### config.mk
export PLATFORM = ihp-sg13g2
export DESIGN_NAME = serial_deserializer_flat
export DESIGN_NICKNAME = d
export VERILOG_FILES = /design/src/rtl/serial_deserializer_if.sv /design/src/rtl/serial_deserializer.sv /design/src/flat_wrapper.sv
export SDC_FILE = /design/constraint.sdc
export NUM_CORES = 1
export LEC_CHECK = 0
export BUFFER_PORTS_ARGS = -buffer_cell sg13g2_buf_2
export CAP_MARGIN = 20
export CELL_PAD_IN_SITES_DETAIL_PLACEMENT = 0
export CELL_PAD_IN_SITES_GLOBAL_PLACEMENT = 1
export CORE_MARGIN = 20
export CORE_UTILIZATION = 45
export CTS_CLUSTER_DIAMETER = 30
export DETAILED_ROUTE_END_ITERATION = 12
export HOLD_SLACK_MARGIN = 0.03
export MAX_ROUTING_LAYER = Metal4
export PLACE_DENSITY = 0.82
export SYNTH_ARGS = -nofsm -noshare
export SYNTH_HDL_FRONTEND = slang
export SYNTH_SLANG_ARGS = --single-unit
### constraint.sdc
create_clock -name i_Clk -period 1.3 [get_ports i_Clk]
set_input_delay 0 -clock i_Clk [delete_from_list [all_inputs] [get_ports i_Clk]]
set_output_delay 0 -clock i_Clk [all_outputs]
set_load 0.005 [all_outputs]
### src/rtl/serial_deserializer_if.sv
// Bundle of the serial receive inputs and the valid/ready word output of serial_deserializer.
// slave: deserializer view; master: source/consumer (testbench) view.
interface serial_deserializer_if #(
  parameter int unsigned BW_DATA = 8
);
  logic               i_Sin;
  logic               i_SinVld;
  logic               i_Start;
  logic               i_Rdy;
  logic [BW_DATA-1:0] o_Data;
  logic               o_Vld;
  logic               o_Busy;
  logic               o_Ovf;
  logic               o_ParErr;

  modport slave (
    input  i_Sin, i_SinVld, i_Start, i_Rdy,
    output o_Data, o_Vld, o_Busy, o_Ovf, o_ParErr
  );

  modport master (
    output i_Sin, i_SinVld, i_Start, i_Rdy,
    input  o_Data, o_Vld, o_Busy, o_Ovf, o_ParErr
  );
endinterface

### src/rtl/serial_deserializer.sv
// MSB-first serial-to-parallel receiver with a one-word valid/ready output buffer.
// Optional macro PARITY_EN: frames carry a trailing even-parity bit reported on o_ParErr.
module serial_deserializer #(
  parameter int unsigned BW_DATA = 8
) (
  input logic                  i_Clk,
  input logic                  i_Rst,
  serial_deserializer_if.slave bus
);

  localparam int unsigned BW_CNT = $clog2(BW_DATA + 2);
`ifdef PARITY_EN
  localparam int unsigned FRAME_LEN = BW_DATA + 1;
`else
  localparam int unsigned FRAME_LEN = BW_DATA;
`endif

  typedef enum logic {IDLE, SHIFT} state_t;

  state_t             r_state, w_state_nxt;
  logic [BW_CNT-1:0]  r_cnt, w_cnt_nxt;
  logic [BW_DATA-1:0] r_sr, w_sr_nxt;
  logic [BW_DATA-1:0] r_data;
  logic               r_vld;
  logic               r_ovf;
  logic               w_done;
  logic               w_accept;

  // Frame assembly: a start bit always opens a fresh frame, discarding any partial one.
  always_comb begin
    w_state_nxt = r_state;
    w_cnt_nxt   = r_cnt;
    w_sr_nxt    = r_sr;
    w_done      = 1'b0;
    case (r_state)
      IDLE: begin
        if (bus.i_SinVld && bus.i_Start) begin
          w_state_nxt = SHIFT;
          w_cnt_nxt   = BW_CNT'(1);
          w_sr_nxt    = BW_DATA'(bus.i_Sin);
        end
      end
      SHIFT: begin
        if (bus.i_SinVld) begin
          if (bus.i_Start) begin
            w_cnt_nxt = BW_CNT'(1);
            w_sr_nxt  = BW_DATA'(bus.i_Sin);
          end else begin
            w_cnt_nxt = r_cnt + BW_CNT'(1);
            // The parity bit (cnt == BW_DATA) is never shifted into the word.
            if (r_cnt < BW_CNT'(BW_DATA)) begin
              w_sr_nxt = {r_sr[BW_DATA-2:0], bus.i_Sin};
            end
            if (r_cnt == BW_CNT'(FRAME_LEN - 1)) begin
              w_done      = 1'b1;
              w_state_nxt = IDLE;
              w_cnt_nxt   = '0;
            end
          end
        end
      end
      default: w_state_nxt = IDLE;
    endcase
  end

  assign w_accept = w_done && (!r_vld || bus.i_Rdy);

  always_ff @(posedge i_Clk) begin
    if (i_Rst) begin
      r_state <= IDLE;
      r_cnt   <= '0;
      r_sr    <= '0;
      r_data  <= '0;
      r_vld   <= 1'b0;
      r_ovf   <= 1'b0;
    end else begin
      r_state <= w_state_nxt;
      r_cnt   <= w_cnt_nxt;
      r_sr    <= w_sr_nxt;
      if (w_accept) begin
        r_data <= w_sr_nxt;
        r_vld  <= 1'b1;
      end else if (w_done) begin
        r_ovf  <= 1'b1;
      end else if (r_vld && bus.i_Rdy) begin
        r_vld  <= 1'b0;
      end
    end
  end

`ifdef PARITY_EN
  logic r_par_err;

  // Even parity over data plus parity bit; follows the same accept/drop rule as the word.
  always_ff @(posedge i_Clk) begin
    if (i_Rst) begin
      r_par_err <= 1'b0;
    end else if (w_accept) begin
      r_par_err <= (^w_sr_nxt) ^ bus.i_Sin;
    end
  end

  assign bus.o_ParErr = r_par_err;
`else
  assign bus.o_ParErr = 1'b0;
`endif

  assign bus.o_Data = r_data;
  assign bus.o_Vld  = r_vld;
  assign bus.o_Ovf  = r_ovf;
  assign bus.o_Busy = (r_state == SHIFT);

endmodule

### src/flat_wrapper.sv
// flat-port wrapper written by rule: the top's interface ports become plain ports
module serial_deserializer_flat 
#(
  parameter int unsigned BW_DATA = 8
)
  (i_Clk, i_Rst, bus_i_Sin, bus_i_SinVld, bus_i_Start, bus_i_Rdy, bus_o_Data, bus_o_Vld, bus_o_Busy, bus_o_Ovf, bus_o_ParErr);
  serial_deserializer_if #(.BW_DATA(BW_DATA)) bus_i ();
  input logic i_Clk;
  input logic i_Rst;
  input wire logic [$bits(bus_i.i_Sin)-1:0] bus_i_Sin;
  input wire logic [$bits(bus_i.i_SinVld)-1:0] bus_i_SinVld;
  input wire logic [$bits(bus_i.i_Start)-1:0] bus_i_Start;
  input wire logic [$bits(bus_i.i_Rdy)-1:0] bus_i_Rdy;
  output wire logic [$bits(bus_i.o_Data)-1:0] bus_o_Data;
  output wire logic [$bits(bus_i.o_Vld)-1:0] bus_o_Vld;
  output wire logic [$bits(bus_i.o_Busy)-1:0] bus_o_Busy;
  output wire logic [$bits(bus_i.o_Ovf)-1:0] bus_o_Ovf;
  output wire logic [$bits(bus_i.o_ParErr)-1:0] bus_o_ParErr;
  assign bus_i.i_Sin = bus_i_Sin;
  assign bus_i.i_SinVld = bus_i_SinVld;
  assign bus_i.i_Start = bus_i_Start;
  assign bus_i.i_Rdy = bus_i_Rdy;
  assign bus_o_Data = bus_i.o_Data;
  assign bus_o_Vld = bus_i.o_Vld;
  assign bus_o_Busy = bus_i.o_Busy;
  assign bus_o_Ovf = bus_i.o_Ovf;
  assign bus_o_ParErr = bus_i.o_ParErr;
  serial_deserializer #(.BW_DATA(BW_DATA)) u_core (.i_Clk(i_Clk), .i_Rst(i_Rst), .bus(bus_i));
endmodule
### Word level (Yosys, flattened, before mapping)

Cells that the tools add are included.

| operators by class | value |
|---|---|
| $lt $le $gt $ge | 1 |
| muxes and demuxes | 22 |
| bitwise logic cells | 2 |
| equal/unequal tests | 4 |
| reductions and logical operators | 9 |
| add/subtract/negate cells | 1 |

Operators with widths:

| kind | number |
|---|---|
| $mux 8 | 4 |
| $mux 4 | 4 |
| $pmux 8 s2 | 1 |
| $mux 1 | 11 |
| $pmux 4 s2 | 1 |
| $reduce_and 2->1 | 3 |
| $add 4x1->4 const B | 1 |
| $eq 4x3->1 const B | 1 |
| $lt 4x4->1 const B | 1 |
| $ne 2x2->1 const B | 2 |
| $logic_and 1x1->1 | 3 |
| $ne 2x1->1 const B | 1 |
| $not 1->1 | 2 |
| $pmux 1 s2 | 1 |
| $reduce_bool 2->1 | 1 |
| $logic_not 1->1 | 1 |
| $logic_or 1x1->1 | 1 |

| storage, ports and cells | value |
|---|---|
| input port bits | 6 |
| register bits | 23 |
| logic and storage cells | 45 |
| output and inout port bits | 12 |

### Longest topological paths before layout

| depth | value |
|---|---|
| word-level depth | 8 |
| mapped depth | 6 |
| mapped depth without buffers | 4 |

### Worst setup path after synthesis

Ideal clock, no wire load.

| timing | value |
|---|---|
| path type | reg2reg |
| start point | reg u_core.r_cnt[1] |
| end point | reg u_core.r_data[0], in the netlist u_core.bus.o_Data[0] |
| data required time | 1.183 ns |
| setup slack | 0.372 ns |
| cell stages (with the launch flop) | 6 |
| period minus slack after synthesis | 0.928 ns |
| library setup time | 0.117 ns |
| data arrival time | 0.812 ns |
| buffers on the path | 1 |
| cells stage by stage | dfrbpq_1 > nand4_1 > or3_1 > buf_4 > nor3_2 > a21o_1 |

| between the ends | value |
|---|---|
| longest elaborated chain between the ends | 6 |
| elaborated cells on any way between the ends | 11 |
| those cells by class | 1 x order compare; 1 x eq/ne; 8 x mux; 1 x reduce/logical |

Ends and longest elaborated chain:

| element | line | text |
|---|---|---|
| from (decl) | serial_deserializer.sv:21 | `logic [BW_CNT-1:0] r_cnt, w_cnt_nxt;` |
| from (signal assigned) | serial_deserializer.sv:78 | `r_cnt <= w_cnt_nxt;` |
| parallel branches: the longest is 6 deep, another holds $lt 4x4->1 | - |  |
| to (signal assigned) | serial_deserializer.sv:81 | `r_data <= w_sr_nxt;` |
| to (decl) | serial_deserializer.sv:23 | `logic [BW_DATA-1:0] r_data;` |

Parallel ways; which one is timed is not known.
A chain may end at the register's enable or synchronous reset.

### Worst setup path after layout

| timing | value |
|---|---|
| start point | reg u_core.r_cnt[0] |
| end point | reg u_core.r_ovf, in the netlist u_core.bus.o_Ovf |

| between the ends | value |
|---|---|
| longest elaborated chain between the ends | 8 |

Ends and longest elaborated chain:

| element | line | text |
|---|---|---|
| $eq 4x3->1 (*) | serial_deserializer.sv:54 | `if (r_cnt == BW_CNT'(FRAME_LEN - 1)) begin` |
| $mux 1 (*) | serial_deserializer.sv:54 |  |
| $mux 1 (*) | serial_deserializer.sv:45 | `if (bus.i_Start) begin` |
| $mux 1 (*) | serial_deserializer.sv:44 | `if (bus.i_SinVld) begin` |
| $mux 1 (*) | serial_deserializer.sv:35 | `case (r_state)` |
| $logic_and 1x1->1 | serial_deserializer.sv:66 | `assign w_accept = w_done && (!r_vld \|\| bus.i_Rdy);` |
| $not 1->1 (no line) | - |  |
| $reduce_and 2->1 (no line) (*) | - |  |
| to (signal assigned) | serial_deserializer.sv:75 | `r_ovf <= 1'b0;` |
| to (signal assigned) | serial_deserializer.sv:84 | `r_ovf <= 1'b1;` |
| to (decl) | serial_deserializer.sv:25 | `logic r_ovf;` |

Mark *: on every way between the ends. The rest lies on a longest branch, timed or not.

==> results.toml <==
[die]
start_util = 0.479
num_io_pins = 18
tap_cells = 0
die_w_um = 108
die_h_um = 108
rows = 17
core_mm2 = 0.00432
die_area_mm2 = 0.0116

[final_layout]
n_antenna_cell = 0
postLayoutCoreUtil = 0.572
drive_gt1_frac = 0.140
fin_nets = 179
area_growth_pct = 19.5

[sta]
finalHoldViolCount = 0
skew_ns = 0.0122
max_freq_mhz = 824
drv_fanout = 0
tns_ns = 0
min_period_ns = 1.21
slew_viol_final = 0
rsz0062_at_grt = "false"
slew_headroom = 0.899
hold_ws_ns = 0.0300
finalSetupViolCount = 0
min_period_over_period = 0.933
tightestPinTransition_ns = 0.254

[critical_path]
reg2regPathDepth = 5
critPathKind = "flop to flop"
critical_path.startpoint_type = "flop"
worstReg2RegStart = "u_core.r_cnt[0]"
path_max_fanout = 5
arrival_ns = 1.30
required_ns = 1.39
reg2reg_slack_ns = 0.09
crit_path_end_kind = "flop"
reg2reg_to = "u_core.bus.o_Ovf"

[place]
dp_hpwl_um = 2660
io_buffers = 16
finalWeightedCongestion = 0.593

[routing]
antenna_left = 0
wl_metal3_um = 1520
dr_wl_metal4_um = 10
vias_per_cell = 5.31
num_vias = 913
wirelength_metal2_um = 1880
drc = 0
drtIter0Drc = 70
drt_first_pass_iters = 4
drt-total-wl_um = 3410
wl_per_cell_um = 19.8

[synthesis]
yosys-top-cells-area = "dfrbpq_1 54%, nor2b_1 9.6%, o21ai_1 8.3%"
ys.flop_type = "dfrbpq_1"
syn_area_per_cell_um2 = 17.0
syn-instance-count = 122
synth_largest_area_cell = "dfrbpq_1"
yosysMostFrequentCell = "dfrbpq_1"
synth_top_cell_area_share = 0.545
ys_seq_elements = 23
synth.distinct_cells = 24
ys.warnings.count = 1
ys_top_cells_by_count = "23 x dfrbpq_1, 22 x nor2b_1, 19 x o21ai_1"
synth_area_mm2 = 0.00207
synth_seq_area_share = 0.545

[global_route]
first_global_vias = 942
grt_start_max_net_pins = 9
grt_pass1_wl_um = 5440
gr-total-overflow = 0
grt_usage = 0.0615
antenna_found_initial = 0

[cts]
htreeDepth = 2
cts_resized = 0
cts_tree = "built"
numCtsBuffers = 5
clock_latency_ns = 0.21
root_buffer = "buf_2"
numClockSinks = 23
path_clk_slew_ns = 0.08
ctsLongestPathBuffers = 2

[pwr]
leakage_nw = 125
p_per_area_mw_per_mm2 = 504
ir_worst_vdd_uv = 3940
total_power_mw = 1.25

[job]
drv_cap = 0

[min_path]
hold_depth = 3
hold_end = "u_core.bus.o_Busy"
hp-class = "primary input to flop"
min_from = "bus_i_Start"

[run_status]
status = "completed"
-- critical path: stages (launching register included) --
cell	delay, ns
dfrbpq_1	0.24
nand4_1	0.19
nor3_2	0.15
a21oi_1	0.10
nor2_1	0.05
dlygate4sd3_1	0.36
-- state kept, by name (all words and copies together), names as in the netlist --
register / flops
u_core.bus.o_Data: 8
u_core.r_cnt: 4
u_core.r_sr: 8
u_core.bus.o_Ovf: 1
u_core.bus.o_Busy: 1
u_core.bus.o_Vld: 1
-- per-stage QoR --
step           cell area [um^2]  instances  worst slack (ns)
2_1_floorplan              2230        144             0.372
3_3_place_gp               2370        162             0.170
3_5_place_dp               2370        162             0.174
4_1_cts                    2460        170            0.0511
5_1_grt                    2470        172           0.00990
6_report                   2470        172            0.0870
-- metal layers --
metal   share of wire  up-vias  GRT usage
Metal4         0.0029        0          0
Metal3           0.45        6     0.0729
Metal5              0        -          -
Metal1              -      514          -
Metal2           0.55      393      0.108
-- cell type report --
| cell class | instances | area, um^2 |
|---|---|---|
| Clock inverter | 1 | 5.44 |
| Clock buffer | 5 | 45.4 |
| Multi-Input combinational cell | 86 | 838 |
| Timing Repair Buffer | 30 | 265 |
| Fill cell | 241 | 1850 |
| Inverter | 3 | 16.3 |
| Tie cell | 24 | 174 |
| Sequential cell | 23 | 1130 |
-- report_power, final --
| part | switching [mW] | internal, mW | total [mW] |
|---|---|---|---|
| Combinational | 0.0355 | 0.0199 | 0.0554 |
| Sequential | 0.00364 | 0.955 | 0.959 |
| Clock | 0.152 | 0.0795 | 0.232 |
-- what timing repair did --
| action | 4_1_cts | 5_1_grt |
|---|---|---|
| hold endpoints to repair | 2 | 0 |
| hold buffers | 2 | 0 |
| setup endpoints to repair | 0 | 1 |
| setup buffers | 0 | 2 |
-- placed cells by master, fill, tap and decap left out, drive strengths merged --
cell,instances
nand3b,2
nand4,1
inv,4
dlygate4sd3,2
o21ai,19
a21oi,5
nor2,15
tielo,1
nor2b,22
nor3,3
buf,33
tiehi,23
a21o,2
or3,1
nand3,1
a22oi,2
dfrbpq,23
nand2b,3
mux2,1
and3,1
nand2,2
a221oi,6
-- worst max-delay path by stage --
stage                     cells past startpoint            start                    to
final                                         5  u_core.r_cnt[0]      u_core.bus.o_Ovf
after global routing                          5  u_core.r_cnt[0]      u_core.bus.o_Ovf
after CTS                                     5  u_core.r_cnt[1]      u_core.bus.o_Ovf
after detailed placement                      5  u_core.r_cnt[1]  u_core.bus.o_Data[4]
after global placement                        5  u_core.r_cnt[1]  u_core.bus.o_Data[0]
after floorplan                               5  u_core.r_cnt[1]  u_core.bus.o_Data[0]
-- logic make-up after synthesis --
logic type	after synthesis	share of synthesized area
compound gates	34	0.170
buf+inv	11	0.0430
flops	23	0.545
mux	1	0.00877
other cells	2	0.00702
simple gates	51	0.226
Note: power is estimated with default switching activity, not from simulation.
